The PDK used here is ASAP7 with modified .lib files: the timing, capacitance and power values were changed, while the .lef, .gds and wire RC files are unchanged. All results below are for the modified .lib, and differ from what the original PDK gives.

**config.mk**
```make
export PLATFORM = asap7
export DESIGN_NAME = serial_subtractor
export DESIGN_NICKNAME = d
export VERILOG_FILES = /design/src/rtl/arith_pkg.sv /design/src/rtl/half_subtractor.sv /design/src/rtl/serial_subtractor.sv
export SDC_FILE = /design/constraint.sdc
export NUM_CORES = 1
export LEC_CHECK = 0
export ABC_AREA = 1
export BC_NLDM_LIB_FILES = /design/modified/asap7sc7p5t_AO_RVT_FF_nldm_211120.lib /design/modified/asap7sc7p5t_INVBUF_RVT_FF_nldm_220122.lib /design/modified/asap7sc7p5t_OA_RVT_FF_nldm_211120.lib /design/modified/asap7sc7p5t_SIMPLE_RVT_FF_nldm_211120.lib /design/modified/asap7sc7p5t_SEQ_RVT_FF_nldm_220123.lib
export BUFFER_PORTS_ARGS = -buffer_cell BUFx2_ASAP7_75t_R
export CORE_MARGIN = 2.5
export CORE_UTILIZATION = 25
export CORNER = BC
export DETAILED_ROUTE_END_ITERATION = 10
export PLACE_DENSITY = 0.53
export SETUP_SLACK_MARGIN = 20.0
export SKIP_CTS_REPAIR_TIMING = 1
export SYNTH_ARGS = -nofsm -noshare
export SYNTH_HDL_FRONTEND = slang
export SYNTH_SLANG_ARGS = --single-unit
```
**constraint.sdc**
```tcl
# times in ps, capacitances in fF
create_clock -name clk -period 200 [get_ports clk]
set_input_delay 10 -clock clk [delete_from_list [all_inputs] [get_ports clk]]
set_output_delay 10 -clock clk [all_outputs]
set_load 3 [all_outputs]
```
**src/rtl/arith_pkg.sv**
```systemverilog
// Shared definitions for the bit-serial arithmetic blocks: FSM state encoding
// and the default operand width.
package arith_pkg;

    localparam int ARITH_WIDTH = 8;

    typedef enum logic [1:0] {
        IDLE  = 2'd0,
        SHIFT = 2'd1,
        DONE  = 2'd2
    } state_t;

endpackage

```
**src/rtl/half_subtractor.sv**
```systemverilog
// One-bit half subtractor: d = x - y, br set when y exceeds x.
module half_subtractor (
    input  logic x,
    input  logic y,
    output logic d,
    output logic br
);

    assign d  = x ^ y;
    assign br = ~x & y;

endmodule

```
**src/rtl/serial_subtractor.sv**
```systemverilog
// LSB-first bit-serial subtractor: one result bit per clock, built from two
// half subtractors and a borrow flop, with a start/busy/done handshake.
module serial_subtractor
    import arith_pkg::*;
#(
    parameter int WIDTH = ARITH_WIDTH
) (
    input  logic             clk,
    input  logic             rst_n,
    input  logic             start,
    input  logic [WIDTH-1:0] a,
    input  logic [WIDTH-1:0] b,
    output logic             busy,
    output logic             done,
    output logic [WIDTH-1:0] diff,
    output logic             b_out
);

    localparam int CW = $clog2(WIDTH);

    state_t           state, state_nxt;
    logic [WIDTH-1:0] a_sr, b_sr, res_sr;
    logic             borrow;
    logic [CW-1:0]    count;
    logic             d1, br1, d, br2, bout;
    logic             last, accept;

    half_subtractor hs1 (.x(a_sr[0]), .y(b_sr[0]), .d(d1), .br(br1));
    half_subtractor hs2 (.x(d1),      .y(borrow),  .d(d),  .br(br2));

    assign bout   = br1 | br2;
    assign last   = (count == CW'(WIDTH - 1));
    assign accept = start && (state == IDLE || state == DONE);
    assign busy   = (state == SHIFT);
    assign done   = (state == DONE);

    always_ff @(posedge clk) begin
        if (!rst_n) state <= IDLE;
        else        state <= state_nxt;
    end

    always_comb begin
        state_nxt = state;
        case (state)
            IDLE:    if (start) state_nxt = SHIFT;
            SHIFT:   if (last)  state_nxt = DONE;
            DONE:    state_nxt = start ? SHIFT : IDLE;
            default: state_nxt = IDLE;
        endcase
    end

    always_ff @(posedge clk) begin
        if (!rst_n) begin
            a_sr   <= '0;
            b_sr   <= '0;
            res_sr <= '0;
            borrow <= 1'b0;
            count  <= '0;
            diff   <= '0;
            b_out  <= 1'b0;
        end else if (accept) begin
            a_sr   <= a;
            b_sr   <= b;
            borrow <= 1'b0;
            count  <= '0;
        end else if (state == SHIFT) begin
            // Result bits enter at the MSB so bit 0 lands at the LSB after WIDTH shifts.
            a_sr   <= {1'b0, a_sr[WIDTH-1:1]};
            b_sr   <= {1'b0, b_sr[WIDTH-1:1]};
            res_sr <= {d, res_sr[WIDTH-1:1]};
            borrow <= bout;
            count  <= count + CW'(1);
            if (last) begin
                diff  <= {d, res_sr[WIDTH-1:1]};
                b_out <= bout;
            end
        end
    end

endmodule

```
**asap7_excerpts/config.mk**
```make
# Excerpt of asap7/config.mk
# The design's config.mk overrides what is set with ?=.
export DONT_USE_CELLS          = *x1p*_ASAP7* *xp*_ASAP7*
export DONT_USE_CELLS          += SDF* ICG*
export MIN_ROUTING_LAYER       ?= M2
export MIN_CLK_ROUTING_LAYER   ?= M4
export MAX_ROUTING_LAYER       ?= M7
```
**asap7_excerpts/tech.lef**
```lef
# Excerpt of asap7/lef/asap7_tech_1x_201209.lef
LAYER M2
  TYPE ROUTING ;
  DIRECTION HORIZONTAL ;
  WIDTH 0.018 ;
  PITCH 0.045 0.036 ;
END M2
LAYER M3
  TYPE ROUTING ;
  DIRECTION VERTICAL ;
  PITCH 0.036 ;
  WIDTH 0.018 ;
END M3
LAYER M4
  TYPE ROUTING ;
  DIRECTION HORIZONTAL ;
  PITCH 0.048 ;
  WIDTH 0.024 ;
END M4
LAYER M5
  TYPE ROUTING ;
  DIRECTION VERTICAL ;
  PITCH 0.048 ;
  WIDTH 0.024 ;
END M5
LAYER M6
  TYPE ROUTING ;
  DIRECTION HORIZONTAL ;
  PITCH 0.064 ;
  WIDTH 0.032 ;
END M6
LAYER M7
  TYPE ROUTING ;
  DIRECTION VERTICAL ;
  PITCH 0.064 ;
  WIDTH 0.032 ;
  TYPE ROUTING ;
  DIRECTION VERTICAL ;
END M7
# Excerpt of asap7/lef/asap7sc7p5t_28_R_1x_220121a.lef
SITE asap7sc7p5t
  CLASS CORE ;
  SIZE 0.054 BY 0.270 ;
END asap7sc7p5t
```
**asap7_excerpts/setRC.tcl**
```tcl
# Excerpt of asap7/setRC.tcl
# Resistance in kohm and capacitance in fF, per um of wire. Final timing uses extracted values instead.
set_layer_rc -layer M2 -resistance 4.62311E-02 -capacitance 1.84542E-01
set_layer_rc -layer M3 -resistance 3.63251E-02 -capacitance 1.53955E-01
set_layer_rc -layer M4 -resistance 2.03083E-02 -capacitance 1.89434E-01
set_layer_rc -layer M5 -resistance 1.93005E-02 -capacitance 1.71593E-01
set_layer_rc -layer M6 -resistance 1.18619E-02 -capacitance 1.76146E-01
set_layer_rc -layer M7 -resistance 1.25311E-02 -capacitance 1.47030E-01
set_wire_rc -signal -resistance 3.23151E-02 -capacitance 1.73323E-01
set_wire_rc -clock -resistance 5.13971E-02 -capacitance 1.44549E-01
```
**asap7_excerpts/modified/cells.lib**
```liberty
/* modified .lib: these are not the original PDK's values */
/* Excerpt of the modified library that the flow read. Cells: for some kinds of gate, the type with
   the most total area after synthesis of the first run. It also covers part of the worst setup path
   after layout of the first run. Some of that path's arcs have their delay table, with only the
   index points near the path's slews and loads. The other tables are samples, cut to their first
   index points. All files have the units and conditions of the first. Everything else is left out.
   */
/* /design/modified/asap7sc7p5t_AO_RVT_FF_nldm_211120.lib (modified) */
library (asap7sc7p5t_AO_RVT_FF_nldm_211120) {
  delay_model : table_lookup;
  capacitive_load_unit (1,ff);
  leakage_power_unit : "1pW";
  time_unit : "1ps";
  voltage_unit : "1V";
  nom_voltage : 0.77;
  lu_table_template (delay_template_7x7_x1) {
    variable_1 : input_net_transition;
    variable_2 : total_output_net_capacitance;
  }
  cell (AOI21x1_ASAP7_75t_R) {
    area : 0.11664;
    leakage_power () {
      value : 120.381;
    }
    pin (Y) {
      direction : output;
      function : "(!A1 * !B) + (!A2 * !B)";
      timing () {
        related_pin : "A1";
        timing_sense : negative_unate;
        timing_type : combinational;
        cell_rise (delay_template_7x7_x1) {
          index_1 ("5, 10");
          index_2 ("0.36, 0.72");
          values ( \
            "9.3103, 10.9268", \
            "10.777, 12.5741" \
          );
        }
      }
    }
    pin (A1) {
      direction : input;
      capacitance : 1.47535;
    }
    pin (A2) {
      direction : input;
      capacitance : 1.29683;
    }
    pin (B) {
      direction : input;
      capacitance : 1.47753;
    }
  }
}
/* /design/modified/asap7sc7p5t_INVBUF_RVT_FF_nldm_220122.lib (modified) */
library (asap7sc7p5t_INVBUF_RVT_FF_nldm_211120) {
  lu_table_template (delay_template_7x7_x1) {
    variable_1 : input_net_transition;
    variable_2 : total_output_net_capacitance;
  }
  power_lut_template (power_template_7x7_x1) {
    variable_1 : input_transition_time;
    variable_2 : total_output_net_capacitance;
  }
  cell (BUFx3_ASAP7_75t_R) {
    area : 0.08748;
    leakage_power () {
      value : 262.235;
    }
    pin (Y) {
      direction : output;
      function : "A";
    }
    pin (A) {
      direction : input;
      capacitance : 0.790605;
    }
  }
  cell (BUFx6f_ASAP7_75t_R) {
    area : 0.1458;
    pin (Y) {
      direction : output;
      function : "A";
      timing () {
        related_pin : "A";
        timing_sense : positive_unate;
        timing_type : combinational;
        cell_fall (delay_template_7x7_x1) {
          index_1 ("5, 10, 20, 40");
          index_2 ("2.88, 5.76, 11.52");
          values ( \
            "16.2103, 18.4773, 22.2868", \
            "18.5775, 20.8279, 24.6655", \
            "22.8524, 25.1377, 28.905", \
            "28.988, 31.4001, 35.3421" \
          );
        }
      }
    }
    pin (A) {
      direction : input;
      capacitance : 1.5198;
    }
  }
  cell (INVx1_ASAP7_75t_R) {
    area : 0.04374;
    leakage_power () {
      value : 51.5336;
    }
    pin (Y) {
      direction : output;
      function : "!A";
      internal_power () {
        related_pin : "A";
        rise_power (power_template_7x7_x1) {
          index_1 ("5, 10, 20");
          index_2 ("0.72, 1.44, 2.88");
          values ( \
            "0.135819, 0.139881, 0.143214", \
            "0.130771, 0.133215, 0.13569", \
            "0.132534, 0.133489, 0.134286" \
          );
        }
      }
    }
    pin (A) {
      direction : input;
      capacitance : 0.622182;
    }
  }
  cell (INVx4_ASAP7_75t_R) {
    area : 0.08748;
    pin (Y) {
      direction : output;
      function : "!A";
      timing () {
        related_pin : "A";
        timing_sense : negative_unate;
        timing_type : combinational;
        cell_rise (delay_template_7x7_x1) {
          index_1 ("10, 20, 40");
          index_2 ("2.88, 5.76");
          values ( \
            "8.73106, 11.867", \
            "11.463, 15.5621", \
            "15.1908, 20.6062" \
          );
        }
      }
    }
    pin (A) {
      direction : input;
      capacitance : 2.3599;
    }
  }
}
/* /design/modified/asap7sc7p5t_OA_RVT_FF_nldm_211120.lib (modified) */
library (asap7sc7p5t_OA_RVT_FF_nldm_211120) {
  lu_table_template (delay_template_7x7_x1) {
    variable_1 : input_net_transition;
    variable_2 : total_output_net_capacitance;
  }
  power_lut_template (power_template_7x7_x1) {
    variable_1 : input_transition_time;
    variable_2 : total_output_net_capacitance;
  }
  cell (OAI21x1_ASAP7_75t_R) {
    area : 0.11664;
    leakage_power () {
      value : 171.245;
    }
    pin (Y) {
      direction : output;
      function : "(!A1 * !A2) + (!B)";
      timing () {
        related_pin : "A1";
        timing_sense : negative_unate;
        timing_type : combinational;
        cell_rise (delay_template_7x7_x1) {
          index_1 ("5, 10");
          index_2 ("0.72, 1.44");
          values ( \
            "7.6241, 9.54004", \
            "9.12952, 11.0154" \
          );
        }
      }
      internal_power () {
        related_pin : "B";
        when : "(!A1 * A2)";
        rise_power (power_template_7x7_x1) {
          index_1 ("5, 10");
          index_2 ("0.72, 1.44");
          values ( \
            "0.407981, 0.41587", \
            "0.39853, 0.40329" \
          );
        }
      }
    }
    pin (A1) {
      direction : input;
      capacitance : 1.35074;
    }
    pin (A2) {
      direction : input;
      capacitance : 1.17602;
    }
    pin (B) {
      direction : input;
      capacitance : 1.50299;
    }
  }
}
/* /design/modified/asap7sc7p5t_SIMPLE_RVT_FF_nldm_211120.lib (modified) */
library (asap7sc7p5t_SIMPLE_RVT_FF_nldm_250407) {
  lu_table_template (delay_template_7x7) {
    variable_1 : input_net_transition;
    variable_2 : total_output_net_capacitance;
  }
  cell (AND3x1_ASAP7_75t_R) {
    area : 0.08748;
    cell_leakage_power : 90.92;
    leakage_power () {
      value : 90.92;
    }
    pin (Y) {
      direction : output;
      function : "(A * B * C)";
      timing () {
        related_pin : "A";
        timing_sense : positive_unate;
        timing_type : combinational;
        cell_rise (delay_template_7x7) {
          index_1 ("5, 10, 20");
          index_2 ("0.72, 1.44, 2.88");
          values ( \
            "28.2205, 32.8071, 40.6389", \
            "30.4704, 35.0314, 42.8511", \
            "34.93, 39.515, 47.3593" \
          );
        }
      }
    }
    pin (A) {
      direction : input;
      capacitance : 0.581457;
    }
    pin (B) {
      direction : input;
      capacitance : 0.545078;
    }
    pin (C) {
      direction : input;
      capacitance : 0.574421;
    }
  }
  cell (FAx1_ASAP7_75t_R) {
    area : 0.20412;
    cell_leakage_power : 263.228;
    leakage_power () {
      value : 263.228;
    }
    pin (CON) {
      direction : output;
      function : "(!A * !B) + (!A * !CI) + (!B * !CI)";
      timing () {
        related_pin : "A";
        timing_sense : negative_unate;
        timing_type : combinational;
        cell_rise (delay_template_7x7) {
          index_1 ("5, 10");
          index_2 ("0.72, 1.44, 2.88");
          values ( \
            "21.2096, 26.9173, 38.2071", \
            "23.2546, 28.9814, 40.3048" \
          );
        }
      }
    }
    pin (SN) {
      direction : output;
      function : "(A * B * !CI) + (A * !B * CI) + (!A * B * CI) + (!A * !B * !CI)";
    }
    pin (A) {
      direction : input;
      capacitance : 2.57453;
    }
    pin (B) {
      direction : input;
      capacitance : 2.82489;
    }
    pin (CI) {
      direction : input;
      capacitance : 2.08063;
    }
  }
  cell (NAND2x1_ASAP7_75t_R) {
    area : 0.08748;
    cell_leakage_power : 175.255;
    leakage_power () {
      value : 175.255;
    }
    pin (Y) {
      direction : output;
      function : "(!A) + (!B)";
      timing () {
        related_pin : "A";
        timing_sense : negative_unate;
        timing_type : combinational;
        cell_rise (delay_template_7x7) {
          index_1 ("5, 10, 20");
          index_2 ("0.72, 1.44");
          values ( \
            "10.0039, 12.5868", \
            "12.1182, 14.7166", \
            "15.8596, 18.9513" \
          );
        }
      }
    }
    pin (A) {
      direction : input;
      capacitance : 0.938713;
    }
    pin (B) {
      direction : input;
      capacitance : 0.940078;
    }
  }
  cell (NOR2x1_ASAP7_75t_R) {
    area : 0.08748;
    cell_leakage_power : 57.7999;
    leakage_power () {
      value : 57.7999;
    }
    pin (Y) {
      direction : output;
      function : "(!A * !B)";
    }
    pin (A) {
      direction : input;
      capacitance : 1.06765;
    }
    pin (B) {
      direction : input;
      capacitance : 1.08211;
    }
  }
  cell (NOR2x2_ASAP7_75t_R) {
    area : 0.1458;
    pin (Y) {
      direction : output;
      function : "(!A * !B)";
      timing () {
        related_pin : "A";
        timing_sense : negative_unate;
        timing_type : combinational;
        cell_fall (delay_template_7x7) {
          index_1 ("10, 20");
          index_2 ("1.44, 2.88, 5.76");
          values ( \
            "10.2205, 12.42, 16.634", \
            "12.9659, 15.7542, 20.4344" \
          );
        }
      }
    }
    pin (A) {
      direction : input;
      capacitance : 2.06614;
    }
    pin (B) {
      direction : input;
      capacitance : 2.18205;
    }
  }
}
/* /design/modified/asap7sc7p5t_SEQ_RVT_FF_nldm_220123.lib (modified) */
library (asap7sc7p5t_SEQ_RVT_FF_nldm_220123) {
  lu_table_template (delay_template_7x7) {
    variable_1 : input_net_transition;
    variable_2 : total_output_net_capacitance;
  }
  power_lut_template (passive_power_template_7x1) {
    variable_1 : input_transition_time;
  }
  cell (DFFHQNx1_ASAP7_75t_R) {
    area : 0.2916;
    leakage_power () {
      value : 375.238;
    }
    pin (QN) {
      direction : output;
      function : "IQN";
    }
    pin (CLK) {
      direction : input;
      capacitance : 0.464589;
      internal_power () {
        when : "(!D * !QN)";
        fall_power (passive_power_template_7x1) {
          index_1 ("5, 10, 20");
          values ( \
            "0.802932, 0.796451, 0.790682" \
          );
        }
      }
    }
    pin (D) {
      direction : input;
      capacitance : 0.553001;
    }
    ff (IQN,IQNN) {
      clocked_on : "CLK";
      next_state : "!D";
    }
  }
  cell (DFFHQNx2_ASAP7_75t_R) {
    area : 0.30618;
    pin (QN) {
      direction : output;
      function : "IQN";
      timing () {
        related_pin : "CLK";
        timing_sense : non_unate;
        timing_type : rising_edge;
        cell_fall (delay_template_7x7) {
          index_1 ("20, 40");
          index_2 ("2.88, 5.76, 11.52");
          values ( \
            "53.5806, 60.8213, 71.6895", \
            "57.9672, 65.2035, 76.0699" \
          );
        }
      }
    }
    pin (CLK) {
      direction : input;
      capacitance : 0.464544;
    }
    pin (D) {
      direction : input;
      capacitance : 0.553182;
    }
    ff (IQN,IQNN) {
      clocked_on : "CLK";
      next_state : "!D";
    }
  }
}
```
The following results are with the modified .lib, not the original.
* Word level (Yosys, flattened, before mapping)
Cells that the tools add are included.
Word-level totals: flip-flop bits (word level) 39, latch bits 0, memory bits (writable) 0, memory bits (read-only) 0, input port bits 19, output and inout port bits 11, word-level logic and storage cells 39, memories kept 0
Operators by class: add/subtract/negate cells 1, multipliers 0, divide/modulo/power cells 0, magnitude comparators 0, equal/unequal tests 5, shifts and indexed selects 0, muxes and demuxes 8, bitwise logic cells 9, reduce and logical (&&, ||, !) cells 8
Operator list (number):
- 8-bit 2-to-1 mux | 4
- 2-bit one-hot mux with 3 select lines | 1
- 2-bit 2-to-1 mux | 2
- 1-bit NOT | 4
- 2-bit AND reduction | 2
- 3-bit by 1-bit adder with 3-bit output (second input constant) | 1
- 3-bit == test (second input constant) | 1
- 3-bit AND reduction | 1
- 1-bit AND | 2
- 2-bit by 1-bit == test with 1-bit output (second input constant) | 1
- 2-bit == test (second input constant) | 1
- 2-bit logical NOT | 1
- 2-bit by 1-bit != test with 1-bit output (second input constant) | 1
- 2-bit != test (second input constant) | 1
- 2-bit nonzero test | 1
- 2-bit OR reduction | 1
- 1-bit bitwise XOR | 2
- 1-bit logical AND | 1
- 1-bit logical OR | 1
- 1-bit 2-to-1 mux | 1
- 1-bit OR | 1

* Depth between registers and ports, before layout
Gate-level depths: netlist of the first run.
word-level depth 5, gate-level depth with buffers 7, depth with buffers taken out 6

* Modules after synthesis
Synthesis of the first run repeated with hierarchy kept, for this count alone.
Unflattened totals: cells, all modules 259, area total of the unflattened synthesis 30.254 um^2
Modules (own cells, without submodules):
- serial_subtractor | instances 1, cells an instance 247, area an instance 29.175 um^2, seq. area each 11.081 um^2
- half_subtractor | instances 2, cells an instance 6, area an instance 0.539 um^2, seq. area each 0.000 um^2

* Least setup slack after synthesis of the first run
No wires, ideal clock.
path type register -> register, start register state[1], end register diff[7], setup time 16.3 ps, arrival time 189.0 ps, required time 183.7 ps, path slack -5.3 ps, stages on the path, launching flop included 7, path buffers 1, clock period less this slack 205.3 ps, cell sequence DFFHQNx1 -> INVx2 -> NOR2x2 -> NAND3x2 -> BUFx6f -> NOR2x1 -> NOR2x1
On the way: cells in the longest elaborated chain, start to end 5, elaborated cells between the ends (all ways) 7, those cells by class eq/ne (2); bitwise (1); reduce/logical (4)
RTL lines:
- start, declared | RTL line serial_subtractor.sv:21 | state_t state, state_nxt;
- start signal, assigned | RTL line serial_subtractor.sv:39 | else state <= state_nxt;
- 2-bit == test / 2-bit logical NOT (equally long branches) | RTL line serial_subtractor.sv:33 | assign accept = start && (state == IDLE || state == DONE);
- 1-bit logical OR | RTL line serial_subtractor.sv:33
- 1-bit logical AND | RTL line serial_subtractor.sv:33
- 1-bit NOT (no line)
- 3-bit AND reduction (no line) (*)
- end signal, assigned | RTL line serial_subtractor.sv:74 | diff <= {d, res_sr[WIDTH-1:1]};
- end, declared | RTL line serial_subtractor.sv:15 | output logic [WIDTH-1:0] diff,
Mark *: on every way between the ends. The rest lies on a longest branch, timed or not. A chain may end at the register's enable or synchronous reset.

* Worst setup path after layout of the first run
start register state[1], end output busy
On the way: cells in the longest elaborated chain, start to end 1
RTL lines:
- 2-bit by 1-bit == test with 1-bit output | RTL line serial_subtractor.sv:34 | assign busy = (state == SHIFT);
- end, declared | RTL line serial_subtractor.sv:13 | output logic busy,
No other way between the ends.

* Cells and area after synthesis of the first run, for the excerpt's cell types
Instances and area:
- DFFHQNx1 | number 38, area 11.081 um^2
- OAI21x1 | number 34, area 3.966 um^2
- INVx1 | number 64, area 2.799 um^2
- NOR2x1 | number 32, area 2.799 um^2
- NAND2x1 | number 18, area 1.575 um^2
- AOI21x1 | number 5, area 0.583 um^2
- AND3x1 | number 5, area 0.437 um^2
- BUFx3 | number 4, area 0.350 um^2
- BUFx6f | number 2, area 0.292 um^2
- FAx1 | number 1, area 0.204 um^2
- NOR2x2 | number 1, area 0.146 um^2
- other types (12) | number 42, area 5.045 um^2
- all cells | number 246, area 29.277 um^2

* Cell delays on the worst setup path of the routed design of the first run
Extracted parasitics: loads include the wires, and delays are computed at the effective capacitance, not at the whole load.
Launch: path type register -> output, launch clock arrival 59.1 ps
Arc by arc:
- DFFHQNx2 | timing arc CLK->QN, edge in and out rise->fall, wire delay to the input 0.0 ps, input slew 23.0 ps, fanout 3, load capacitance 4.40 fF, arc delay 57.8 ps, output arrival 116.8 ps
- INVx4 | timing arc A->Y, edge in and out fall->rise, wire delay to the input 0.7 ps, input slew 29.2 ps, fanout 3, load capacitance 3.91 fF, arc delay 14.7 ps, output arrival 132.3 ps
- NOR2x2 | timing arc A->Y, edge in and out rise->fall, wire delay to the input 0.3 ps, input slew 18.1 ps, fanout 2, load capacitance 2.61 fF, arc delay 14.5 ps, output arrival 147.1 ps
- BUFx6f | timing arc A->Y, edge in and out fall->fall, wire delay to the input 0.3 ps, input slew 17.3 ps, fanout 8, load capacitance 8.08 fF, arc delay 24.6 ps, output arrival 171.9 ps
- BUFx6f | timing arc A->Y, edge in and out fall->fall, wire delay to the input 2.7 ps, input slew 17.8 ps, fanout 1, load capacitance 3.33 fF, arc delay 22.1 ps, output arrival 196.7 ps
End of the path: arrival time 197.2 ps, required time 190.0 ps, path slack -7.2 ps

The following results are with the modified .lib, not the original.
==> key figures, run 1 <==
Run status
  • Status: complete, but fails checks
  • Failing checks: hold timing, setup timing

Drt
  • Vias per cell: 4.89
  • Post-route ant nets: 0
  • Number of DRC markers after the initial detailed-route iteration: 16
  • First-pass detailed-route iteration total: 2
  • DRC viols: 0
  • Via count: 1966
  • Detailed Route WL: 537 um
  • Post-DR wirelength/cell: 1.34 um

Pwr
  • Pwr Total: 681 uW
  • Peak supply drop: 4550 uV
  • Power Density: 17000 nW/um^2
  • Lkg Pwr: 50.6 nW

Synthesis
  • Yosys reg bits: 38
  • Syn_nets: 266
  • XOR/XNOR Fraction of Synth Area: 0
  • Predominant post-synthesis flop cell: DFFHQNx1
  • Syn Inst Count: 246
  • Asr flop ratio synth: 0
  • Largest family of logic cells by synthesized area: simple AND/OR/NAND/NOR gates
  • Post-Syn Area per Cell: 0.119 um^2
  • Compound-gate portion of the synthesized area: 0.231
  • Post-Syn Area: 29.3 um^2
  • Sequential fraction of the synthesis area: 0.378
  • Synth Warn #: 1
  • Yosys cell types: 23
  • Simple-gate share of the synthesized area: 0.242
  • Adder-cell share of the synthesized area: 0.00697

Clock network
  • Clk pin slew, worst setup/hold paths: 23 ps
  • TritonCTS clock tree: done
  • Worst-Skew Late Latency: 60 ps
  • Maximum root-to-sink buffer count: 2
  • Htree depth: 2
  • Num CTS Buffers: 5
  • Root Driver: BUFx4
  • CTS sink count: 38

Global routing
  • Largest net degree at the start of global routing: 17
  • First-pass GRT wire length: 885 um
  • Tot GR Track Use: 0.0272
  • Vias in the first global route: 1844
  • Global route overflow: 0

Final layout
  • Multi-input gate area: 15.0 um^2
  • Layout area overhead: 37.0%
  • Sequential Area: 11.1 um^2
  • Final nets: 343
  • Final core utilization: 0.354
  • Share of layout cells above drive strength 1: 0.432
  • N_diodes: 0
  • Most frequent cells in the layout: INVx1 (52), BUFx2 (50), DFFHQNx1 (36), OAI21x1 (34), NOR2x1 (28)
  • Leading cell type in the layout, fill and taps excluded: INVx1
  • Fill cells: 589

Timing
  • Final Critical Period: 207 ps
  • Unrepaired setup endpoints after global routing: true
  • Final worst path period share: 1.04
  • Hold Violations, Final: 2
  • Fin Hold WS: -0.316 ps
  • Final Skew: 3.37 ps
  • Final setup margin: -7.24 ps
  • Slew margin rel.: 0.758
  • Actual slew at the worst max-slew pin: 77.4 ps
  • Slew Viols, Final: 0
  • Max Clk Rate: 4830 MHz
  • Setup violations, final: 2

Setup path
  • Crit path launch type: flop
  • Crit path DAT: 197 ps
  • CP Launch Point: state[1]
  • Crit. End Element: output port
  • CP Capture Point: busy
  • Reg2reg end: a_sr[2]
  • Worst r2r src: state[0]
  • Flop2flop setup slack: 0.3 ps
  • Cells on worst reg2reg path: 7
  • Critical path type: flop to output port
  • CP required: 190 ps
  • CP max FO: 8

Die
  • Die Footprint: 250 um^2
  • Initial core utilization: 0.259
  • Core ar.: 113 um^2
  • Die Height: 15.8 um
  • Cell Rows: 39
  • IO Pins: 30
  • DIE WIDTH: 15.8 um

Placement
  • Port bufs: 29
  • Final HPWL DP: 438 um
  • RD Place Congestion: 0.512

Hold path
  • Hold Crit Class: input pin to flop

Run
  • Max-Cap Viols: 0
Yosys cell counts, types with 2 or more instances:
library cell | number | share of area
INVx1 | 64 | 0.096
BUFx2 | 4 | 0.010
OAI21x1 | 34 | 0.14
OA21x2 | 16 | 0.056
NAND2x1 | 18 | 0.054
AND3x1 | 5 | 0.015
BUFx6f | 2 | 0.010
AOI21x1 | 5 | 0.020
NOR2x1 | 32 | 0.096
BUFx4f | 3 | 0.012
NAND3x1 | 7 | 0.038
NOR3x1 | 3 | 0.016
DFFHQNx1 | 38 | 0.38
OA211x2 | 3 | 0.012
BUFx3 | 4 | 0.012
worst min path at each step:
stage                   end  depth (start not counted)  startpoint
floorplan           a_sr[1]                          4        a[1]
global route        a_sr[2]                          6        a[2]
finish              a_sr[2]                          6        a[2]
CTS                 b_sr[5]                          5        b[5]
detailed placement  b_sr[5]                          5        b[5]
global placement    b_sr[5]                          5        b[5]
layout make-up:
| type | count | area share |
|---|---|---|
| inverters | 65 | 0.0778 |
| repair buffers | 83 | 0.193 |
| well taps | 78 | 0.0567 |
| clock buffers | 7 | 0.0200 |
| multi-input cells | 130 | 0.374 |
| clock inverters | 1 | 0.00182 |
| flip-flops and latches | 38 | 0.277 |
routing by layer:
layer  part of all wire  global-route usage  wire length, um  vias to the layer above
M5                0.054             0.00868               29                        0
M7                    0                   0                0                        -
M3                 0.46              0.0516              248                       40
M6                    0                   0                0                        0
M4                0.069              0.0150               37                       21
M1                    -                   -                -                      887
M2                 0.41              0.0575              221                     1018
per-stage QoR:
| step | cell area, um^2 | instances | setup TNS (ps) | setup slack, ps |
|---|---|---|---|---|
| finish | 40.1 | 402 | -11.1 | -7.24 |
| global route | 40.1 | 402 | -68.9 | -13.3 |
| CTS | 35.7 | 369 | -50.0 | -29.5 |
| detailed placement | 34.8 | 361 | -2.40 | -2.40 |
| global placement | 34.8 | 361 | 0 | 3.48 |
| floorplan | 29.7 | 246 | -6.37 | -1.93 |
critical path: stages, from the launching register on:
cell	delay (ps)
DFFHQNx2	58
INVx4	15
NOR2x2	15
BUFx6f	25
BUFx6f	22
power by group:
group          switching [mW]  leakage [nW]  internal [mW]
clock                  0.0961          1.37         0.0702
sequential             0.0103          15.6          0.339
combinational          0.0951          33.6         0.0702
total                   0.202          50.6          0.479
registers in the layout, indices dropped and copies added, names as in the netlist:
name    count
a_sr        8
count       3
res_sr      7
state       2
b_out       1
b_sr        8
borrow      1
diff        8
kinds of logic (layout without fill, tap and decap cells):
family | after synthesis | after routing
compound gates | 60 | 60
fa+ha+maj | 1 | 1
buf+inv | 78 | 156
flops | 38 | 38
simple gates | 69 | 69
Power figures use the tool's default switching activity.
==> inputs of run 2 (changes only) <==
--- a/config.mk
+++ b/config.mk
@@ -12,7 +12,7 @@
 export CORE_UTILIZATION = 25
 export CORNER = BC
 export DETAILED_ROUTE_END_ITERATION = 10
-export PLACE_DENSITY = 0.53
+export PLACE_DENSITY_LB_ADDON = 0.08
 export SETUP_SLACK_MARGIN = 20.0
 export SKIP_CTS_REPAIR_TIMING = 1
 export SYNTH_ARGS = -nofsm -noshare
==> constraint.sdc (replaced) <==
# times in ps, capacitances in fF
create_clock -name clk -period 245 [get_ports clk]
set_input_delay 12.25 -clock clk [delete_from_list [all_inputs] [get_ports clk]]
set_output_delay 12.25 -clock clk [all_outputs]
set_load 3 [all_outputs]
The following results are with the modified .lib, not the original.
==> run 2 against run 1 <==
The flow finishes with violations (hold timing). Critical endpoint unchanged. Critical path type unchanged. Cell count is 4.5% lower. Utilization is 3.3 points lower. Non-clock buffer count is 18 lower. Die area stayed put.
==> key figures, run 2 (synthesis gave the netlist of run 1 again) <==
Run status
  • Status: complete, but fails checks
  • Failing checks: hold timing

Drt
  • Via count: 1916
  • Post-DR wirelength/cell: 1.48 um
  • Number of DRC markers after the initial detailed-route iteration: 15
  • DRC viols: 0
  • Post-route ant nets: 0
  • Vias per cell: 4.99
  • Detailed Route WL: 569 um
  • First-pass detailed-route iteration total: 2

Pwr
  • Pwr Total: 528 uW
  • P_int: 375 uW
  • Switching Fraction: 0.289
  • Peak supply drop: 3890 uV
  • Clk pwr share: 0.249
  • Power Density: 14500 nW/um^2
  • Lkg Pwr: 41.7 nW
  • Switching power: 153 uW
  • Flop pwr share: 0.538
  • Logic pwr share: 0.214

Final layout
  • Layout area overhead: 24.1%
  • Most frequent cells in the layout: INVx1 (64), BUFx2 (47), DFFHQNx1 (37), OAI21x1 (34), NOR2x1 (32)
  • N_diodes: 0
  • Biggest regs: a_sr: 8 flops, b_sr: 8 flops, diff: 8 flops
  • Leading cell type in the layout, fill and taps excluded: INVx1
  • Design Area, Final: 36.3 um^2
  • Final core utilization: 0.321
  • Fill cells: 595
  • Share of layout cells above drive strength 1: 0.324
  • Final nets: 325

Timing
  • Final Skew: 2.86 ps
  • Setup violations, final: 0
  • Setup_tns: 0 ps
  • Slew margin rel.: 0.660
  • Max Clk Rate: 4590 MHz
  • Fin Hold WS: -0.468 ps
  • Slew Viols, Final: 0
  • Unrepaired setup endpoints after global routing: true
  • Final Critical Period: 218 ps
  • Final worst path period share: 0.890
  • Final setup margin: 26.9 ps
  • Hold Violations, Final: 1
  • Actual slew at the worst max-slew pin: 109 ps

Die
  • Die Footprint: 250 um^2
  • Initial core utilization: 0.259
  • Cell Rows: 39
  • DIE WIDTH: 15.8 um
  • Core ar.: 113 um^2
  • Die Height: 15.8 um
  • IO Pins: 30

Clock network
  • CTS sink count: 38
  • Worst-Skew Late Latency: 59 ps
  • Htree depth: 2
  • Maximum root-to-sink buffer count: 2
  • Num CTS Buffers: 5
  • Root Driver: BUFx4
  • TritonCTS clock tree: done
  • Clk pin slew, worst setup/hold paths: 23 ps

Placement
  • Placed inst area: 33.2 um^2
  • Final HPWL DP: 431 um
  • RD Place Congestion: 0.493
  • Pre-CTS setup slack: 18.2 ps
  • Port bufs: 29

Setup path
  • Crit. End Element: output port
  • Crit path DAT: 206 ps
  • Critical path type: flop to output port
  • CP max FO: 5
  • Crit path launch type: flop
  • CP required: 233 ps

Global routing
  • Vias in the first global route: 1771
  • First-pass GRT wire length: 900 um
  • Global route overflow: 0
  • Largest net degree at the start of global routing: 19
  • Tot GR Track Use: 0.0286

Run
  • Max-Cap Viols: 0

Hold path
  • Hold Crit Class: input pin to flop
## run 2: cell count changes in the layout (fill, tap and decap cells not counted), moves of 2 or more
cell,previous run,this run
BUFx6f,19,3
NAND3x1,3,7
NAND2x2,4,2
NOR2x1,28,32
BUFx3,14,16
INVx1,52,64
NOR2x2,5,1
INVx2,11,1
NAND3x2,5,1
BUFx2,50,47
NAND2x1,15,17
## run 2: power groups by stage
| stage | registers [mW] | logic [mW] | clock network (mW) |
|---|---|---|---|
| after floorplan | 0.293 | 0.0902 | 0 |
| after global routing | 0.285 | 0.120 | 0.143 |
| after detailed placement | 0.294 | 0.104 | 0 |
| final | 0.284 | 0.113 | 0.131 |
| after global placement | 0.294 | 0.104 | 0 |
| after CTS | 0.284 | 0.104 | 0.136 |
## run 2: through the flow
| stage | hold WS (ps) | instances |
|---|---|---|
| floorplan | 27.8 | 246 |
| global placement | 47.5 | 349 |
| detailed placement | 47.9 | 349 |
| CTS | -18.4 | 357 |
| global route | -0.202 | 384 |
| finish | -0.468 | 384 |
## run 2: worst max-delay path: stages, from the launching register on
cell,delay (ps)
DFFHQNx2,57
INVx4,21
NOR2x2,18
BUFx6f,25
BUFx2,24
## run 2: final timing paths
path / slack, ps / cells past startpoint / startpoint / endpoint
setup / recovery: 27 / 4 / state[1] / busy
hold reg to reg: 53 / 3 / a_sr[1] / a_sr[0]
hold / removal: -0.5 / 6 / a[6] / a_sr[6]
setup reg to reg: 31 / 6 / state[0] / b_sr[4]
## run 2: metal layers
metal | part of all wire | track usage | routed length [um] | up-vias
M1 | - | - | - | 854
M3 | 0.45 | 0.0527 | 254 | 49
M6 | 0 | 0 | 0 | 0
M2 | 0.43 | 0.0602 | 245 | 993
M5 | 0.042 | 0.0106 | 24 | 0
M7 | 0 | 0 | 0 | -
M4 | 0.076 | 0.0167 | 43 | 20
## run 2: final cells by class
type | instances | area (um^2) | area share
clock buffer | 7 | 0.773 | 0.0213
clock inverter | 1 | 0.0437 | 0.00120
inverter | 65 | 2.90 | 0.0799
multi-input combinational | 130 | 14.1 | 0.389
sequential | 38 | 11.1 | 0.306
tap | 78 | 2.27 | 0.0626
timing repair buffer | 65 | 5.12 | 0.141
